==> config.mk <==
export PLATFORM = ihp-sg13g2
export DESIGN_NAME = dts_conflict_check
export DESIGN_NICKNAME = d
export VERILOG_FILES = /design/src/rtl/dts_conflict_check.sv
export SDC_FILE = /design/constraint.sdc
export NUM_CORES = 1
export LEC_CHECK = 0
export BUFFER_PORTS_ARGS = -buffer_cell sg13g2_buf_2
export CAP_MARGIN = 20
export CORE_UTILIZATION = 40
export CTS_CLUSTER_DIAMETER = 80
export DETAILED_ROUTE_END_ITERATION = 10
export SLEW_MARGIN = 40
export SYNTH_ARGS = -nofsm -noshare
export SYNTH_HDL_FRONTEND = slang
export SYNTH_SLANG_ARGS = --single-unit
==> constraint.sdc <==
create_clock -name clk -period 3.4 [get_ports clk]
set_input_delay 0.17 -clock clk [delete_from_list [all_inputs] [get_ports clk]]
set_output_delay 0.17 -clock clk [all_outputs]
set_load 0.01 [all_outputs]
==> src/rtl/dts_conflict_check.sv <==
// Checks shifted difference vectors against an accumulated "used" bitmap.
// Tracks requests through the external shifter and drains before clearing.
module dts_conflict_check #(
  parameter int WIDTH   = 140,
  parameter int LATENCY = 10,
  parameter int TAG_W   = 8
) (
  input  logic                             clk,
  input  logic                             reset,
  input  logic                             req_valid,
  input  logic                             req_commit,
  input  logic [TAG_W-1:0]                 req_tag,
  input  logic [WIDTH-1:0]                 diff_vec,
  input  logic                             clear,
  output logic                             res_valid,
  output logic                             res_conflict,
  output logic [TAG_W-1:0]                 res_tag,
  output logic [WIDTH-1:0]                 res_overlap,
  output logic [WIDTH-1:0]                 used,
  output logic [15:0]                      commit_count,
  output logic [$clog2(LATENCY+2)-1:0]     in_flight,
  output logic                             idle
);
  localparam int IFW = $clog2(LATENCY+2);

  typedef enum logic [1:0] {RUN, DRAIN, CLEAR} state_t;
  state_t state_q, state_d;

  logic [LATENCY-1:0]            vld_pipe;
  logic [LATENCY-1:0]            cmt_pipe;
  logic [LATENCY-1:0][TAG_W-1:0] tag_pipe;

  logic             launch, head_v, conflict, do_commit, clr;
  logic [WIDTH-1:0] overlap;

  assign launch    = req_valid && (state_q != DRAIN);
  assign head_v    = vld_pipe[LATENCY-1];
  assign overlap   = diff_vec & used;
  assign conflict  = |overlap;
  assign do_commit = head_v && cmt_pipe[LATENCY-1] && !conflict;
  // Zeroing happens on the edge where the pipeline is seen empty, and again in CLEAR.
  assign clr = (state_q == CLEAR) ||
               (state_q == RUN   && clear && in_flight == '0) ||
               (state_q == DRAIN && in_flight == '0);
  assign idle = (in_flight == '0) && (state_q == RUN);

  always_comb begin
    state_d = state_q;
    unique case (state_q)
      RUN:     if (clear && in_flight != '0) state_d = DRAIN;
      DRAIN:   if (in_flight == '0)          state_d = CLEAR;
      CLEAR:   state_d = RUN;
      default: state_d = RUN;
    endcase
  end

  always_ff @(posedge clk or negedge reset) begin
    if (!reset) begin
      state_q  <= RUN;
      vld_pipe <= '0;
      cmt_pipe <= '0;
      tag_pipe <= '0;
    end else begin
      state_q     <= state_d;
      vld_pipe[0] <= launch;
      cmt_pipe[0] <= req_commit;
      tag_pipe[0] <= req_tag;
      for (int i = 1; i < LATENCY; i++) begin
        vld_pipe[i] <= vld_pipe[i-1];
        cmt_pipe[i] <= cmt_pipe[i-1];
        tag_pipe[i] <= tag_pipe[i-1];
      end
    end
  end

  always_ff @(posedge clk or negedge reset) begin
    if (!reset) begin
      res_valid    <= 1'b0;
      res_conflict <= 1'b0;
      res_tag      <= '0;
      res_overlap  <= '0;
    end else begin
      res_valid <= head_v;
      if (head_v) begin
        res_conflict <= conflict;
        res_tag      <= tag_pipe[LATENCY-1];
        res_overlap  <= overlap;
      end
    end
  end

  always_ff @(posedge clk or negedge reset) begin
    if (!reset) begin
      used         <= '0;
      commit_count <= '0;
    end else if (clr) begin
      used         <= '0;
      commit_count <= '0;
    end else if (do_commit) begin
      used <= used | diff_vec;
      if (commit_count != 16'hFFFF) commit_count <= commit_count + 16'd1;
    end
  end

  always_ff @(posedge clk or negedge reset) begin
    if (!reset) begin
      in_flight <= '0;
    end else begin
      unique case ({launch, res_valid})
        2'b10:   in_flight <= in_flight + IFW'(1);
        2'b01:   in_flight <= in_flight - IFW'(1);
        default: in_flight <= in_flight;
      endcase
    end
  end
endmodule

======== Yosys cells after proc, flatten, opt, wreduce, memory -nomap -nowiden ========
Cells that the tools add are included.
word-level totals
  register bits after elaboration ......... 412
  input port bits ......................... 153
  logic and storage cells ................. 62
cells by class
  $add $sub $neg .......................... 3
  eq/ne operators ......................... 8
  muxes and demuxes ....................... 9
  bitwise operators ....................... 2
  reductions and logical operators ........ 20
operator list
  operator                                                                 number
  140-bit 2-to-1 mux                                                       2
  140-bit bitwise AND                                                      1
  140-bit bitwise OR                                                       1
  140-bit OR reduction                                                     1
  16-bit 2-to-1 mux                                                        3
  16-bit by 1-bit adder with 16-bit output, second input constant          1
  16-bit inequality test, second input constant                            1
  1-bit logical AND                                                        8
  4-bit one-hot mux with 2 select lines                                    1
  2-bit nonzero test                                                       3
  4-bit by 1-bit adder with 4-bit output, second input constant            1
  2-bit by 1-bit == test with 1-bit output, second input constant          2
  2-bit == test, second input constant                                     2
  4-bit logical NOT                                                        1
  2-bit 2-to-1 mux                                                         2
  2-bit by 1-bit inequality test with 1-bit output, second input constant  2
  2-bit one-hot mux with 2 select lines                                    1
  2-bit AND reduction                                                      2
  4-bit nonzero test                                                       1
  4-bit by 1-bit subtractor with 4-bit output, second input constant       1
  2-bit logical NOT                                                        1
  1-bit logical OR                                                         2
  2-bit inequality test, second input constant                             1
  1-bit logical NOT                                                        1

======== Logic depth before layout (Yosys ltp) ========
  depth after elaboration ................. 7
  depth in mapped cells ................... 10

======== Worst setup path after synthesis ========
No wires, ideal clock.
  kind .................................... register to register
  start point ............................. reg used[72]
  end point ............................... reg used[100]
  arrival time ............................ 1.254 ns
  data required time ...................... 3.273 ns
  setup slack ............................. 2.019 ns
  stages on the path, launching flop included .. 11
  clock period less this slack ............ 1.381 ns
  cells stage by stage .................... dfrbpq_1 -> a22oi_1 -> nand4_1 -> nor4_2 -> and2_1 -> buf_4 -> nand3_1 -> buf_4 -> buf_8 -> buf_8 -> o21ai_1
on the way
  cells in the longest elaborated chain, start to end .. 5
RTL lines
  item                                 line  RTL
  start, declared                      19    output logic [WIDTH-1:0] used,
  start signal, assigned               100   used <= used | diff_vec;
  140-bit bitwise AND                  38    assign overlap = diff_vec & used;
  140-bit OR reduction                 39    assign conflict = |overlap;
  1-bit logical NOT                    40    assign do_commit = head_v && cmt_pipe[LATENCY-1] && !conflict;
  1-bit logical AND                    40
  2-bit nonzero test (no source line)  -
No other way between the ends.
A chain may end at the register's enable or synchronous reset.

======== Final worst setup path ========
  start point ............................. in diff_vec[135]
  end point ............................... reg used[93]
on the way
  cells in the longest elaborated chain, start to end .. 5
RTL lines
  item                                 line  RTL
  start, declared                      13    input logic [WIDTH-1:0] diff_vec,
  140-bit bitwise AND                  38
  140-bit OR reduction                 39
  1-bit logical NOT                    40
  1-bit logical AND                    40
  2-bit nonzero test (no source line)  -
No other way between the ends.

==> impl_metrics.tcl <==
set metrics [dict create \
    outcome "finished, final reports clean" \
    track_usage_pct 10.0 \
    finalHoldViolations 0 \
    whs_ns 0.0456 \
    avgViaCountPerCell 6.12 \
    syn_to_final_growth_pct 33.3 \
    grt_pass1_vias 14600 \
    gp_congestion 0.604 \
    drc_errors 0 \
    crit_buf_inv 5 \
    dp_hpwl_um 60000 \
    clockRootBuffer "buf_8" \
    cts_buffers 64 \
    insertedDiodeCount 0 \
    yosys-top-cells-area "dfrbpq_1, o21ai_1, nand2_1" \
    leakagePower_nw 2470 \
    synth.largest_area_cell "dfrbpq_1" \
    power.density_nw_per_um2 350 \
    die_w_um 310 \
    wl_per_cell_um 32.4 \
    syn_nets 1724 \
    syn_inst 1571 \
    timing.fmax_mhz 413 \
    combPwrFrac_pct 15.5 \
    critPathMaxFanout 8 \
    fin_crit_sh_pct 71.3 \
    postPlaceCellArea_um2 34900 \
    post_cts_resized 0 \
    finalClockSkew_ns 0.0146 \
    syn_avg_cell_area_um2 19.2 \
    wirelength_um 76500 \
    path_clk_slew_ns 0.03 \
    holdPathEnd "state_q[0]" \
    hp-start "clear" \
    p_int_w 0.0110 \
    r2r_start "used[135]" \
    die_area_um2 96000 \
    grt-ovfl-total 0 \
    setup-tns-final_ns 0 \
    ys_ff_latch 412 \
    rsz0062_at_grt "no" \
    htree_levels 3 \
    synth_top_area_share_pct 66.8 \
    yosysSeqAreaShare_pct 66.8 \
    cts.sink_count 412 \
    yosysWarnings 1 \
    rr_worst_depth 9 \
    start_kind "input pin" \
    p_seq_share_pct 55.2 \
    die_y_um 310 \
    grt_pass1_wl_um 113000 \
    p_sw_share_pct 21.8 \
    vdd_drop_max_v 0.00684 \
    max_stage_delay_ns 0.40 \
    rows 72 \
    timing.rr.end "used[93]" \
    vias 14400 \
    core_um2 74700 \
    max_slew.worst_pin.slew_ns 0.382 \
    cp_cell_sequence "dlygate4sd3_1 -> buf_2 -> a22oi_1 -> nand4_1 -> nor4_2 -> and2_1 -> nand3_1 -> buf_4 -> buf_1 -> buf_1 -> o21ai_1" \
    drv_fanout 0 \
    cpMostUsedCell "buf_1" \
    hold_path_depth 3 \
    fin_area_um2 40300 \
    arrival_ns 2.63 \
    endpoint_kind "flip-flop" \
    finalPower_w 0.0141 \
    fillers 3935 \
    slew_violations 0 \
    cts.path.max_buffers 3 \
    max_slew_margin_pct 84.8 \
    drive_gt1_share_pct 23.2 \
    multi_input_area_um2 8320 \
    antenna_found_initial 0 \
    register_area_um2 20200 \
    pwr-share-clk_pct 29.2 \
    synth_cell_types 25 \
    critical-path-top-delay-family "simple AND/OR/NAND/NOR gates" \
    drtIter0Drc 743 \
    grt_max_degree 9 \
    finalCriticalPeriod_ns 2.42 \
    clkLatencyLatePin_ns 0.35 \
    rrSetupSlack_ns 1.05 \
    p_sw_w 0.00307 \
    required_ns 3.61 \
    drtPass1Iterations 5 \
    taps 0 \
    initial_core_util_pct 40.4 \
    cts_tree "done" \
    maxCapViolations 0 \
    synth_area_um2 30200 \
    nets 2501 \
    num_io_pins 464 \
    io_buffers 463 \
    path_class "input pin to flip-flop" \
    setup_viol 0 \
    hp-class "input pin to flip-flop" \
    cp_slowest_cell "nand4_1" \
    ant_nets 0 \
]
## worst min-delay path: stages
cell and delay (ns):
buf_2 0.06, nor2_1 0.07, nor3_1 0.05
## placed cells by master (no fill, tap or decap), types with 3 or more instances in the layout
| master | n |
|---|---|
| nor3_1 | 4 |
| buf_4 | 3 |
| and3_1 | 5 |
| nor4_1 | 4 |
| inv_1 | 148 |
| inv_2 | 5 |
| nand4_1 | 28 |
| nor2_1 | 20 |
| buf_2 | 466 |
| dlygate4sd3_1 | 148 |
| buf_1 | 187 |
| a21oi_1 | 8 |
| nand2_1 | 288 |
| buf_8 | 11 |
| and4_1 | 12 |
| dfrbpq_1 | 412 |
| and2_1 | 17 |
| mux2_1 | 19 |
| o21ai_1 | 285 |
| xnor2_1 | 4 |
| buf_16 | 58 |
| nand3_1 | 148 |
| nor4_2 | 4 |
| a22oi_1 | 69 |
## state kept, by name (all words and copies together) (netlist names)
| signal | cells |
|---|---|
| commit_count | 16 |
| cmt_pipe | 10 |
| used | 140 |
| res_conflict | 1 |
| res_tag | 8 |
| state_q | 2 |
| in_flight | 4 |
| res_overlap | 140 |
| vld_pipe | 10 |
| tag_pipe | 80 |
| res_valid | 1 |
## final cells by class
cell class | instances | share of cell area, %
Clock inverter | 8 | 0.131
Sequential cell | 412 | 50.1
Timing Repair Buffer | 805 | 20.0
Multi-Input combinational cell | 920 | 20.6
Clock buffer | 68 | 7.12
Inverter | 145 | 1.96
## cell families after synthesis
group | after synthesis | synth area share (%)
flops | 412 | 66.8
compound gates | 363 | 11.3
xor+xnor | 5 | 0.240
simple gates | 533 | 14.8
buf+inv | 239 | 5.70
mux | 19 | 1.14
## metrics by stage
| step | worst slack, ns | instances | util, % |
|---|---|---|---|
| after floorplan | 2.02 | 1571 | - |
| after global placement | 0.916 | 2134 | 46.8 |
| after detailed placement | 0.785 | 2134 | 46.8 |
| after CTS | 0.796 | 2353 | 53.8 |
| after global routing | 0.652 | 2358 | 53.9 |
| final | 0.977 | 2358 | 53.9 |
## per-layer routing
layer / wire length, µm / track usage, %
Metal2: 39300 / 24.6
Metal3: 34400 / 16.0
Metal4: 2800 / 0.378
Metal5: 0 / 0
## synth_stat cells
library cell / number
nor2_1: 20
nor4_2: 4
nand2_1: 288
xnor2_1: 4
mux2_1: 19
buf_1: 42
buf_2: 40
a21o_1: 1
dfrbpq_1: 412
nor4_1: 4
and4_1: 12
buf_8: 10
a22oi_1: 69
a21oi_1: 8
and2_1: 17
nor2b_1: 1
xor2_1: 1
buf_4: 2
and3_1: 5
o21ai_1: 285
or3_1: 2
inv_1: 145
nand3_1: 148
nor3_1: 4
nand4_1: 28
## worst max path at each step
stage | end | from | cells after the start | slack [ns]
after detailed placement | used[88] | diff_vec[135] | 10 | 0.78
after CTS | used[88] | diff_vec[135] | 11 | 0.80
after global placement | used[87] | diff_vec[135] | 10 | 0.92
after global routing | used[91] | used[123] | 9 | 0.65
final | used[93] | diff_vec[135] | 11 | 0.98
after floorplan | used[100] | used[72] | 10 | 2.02
## power by group through the flow
stage	Clock (W)	Sequential [W]	Combinational (W)
after floorplan	0	0.00784	0.000977
after global placement	0	0.00780	0.00204
after detailed placement	0	0.00782	0.00208
after CTS	0.00415	0.00777	0.00219
after global routing	0.00433	0.00783	0.00241
final	0.00412	0.00777	0.00219
## what timing repair did
| item | CTS | global route |
|---|---|---|
| hold buffers | 143 | 5 |
| hold endpoints to repair | 258 | 7 |
| setup buffers | 0 | 0 |
| setup endpoints to repair | 0 | 0 |
(Power assumes the default switching activity.)
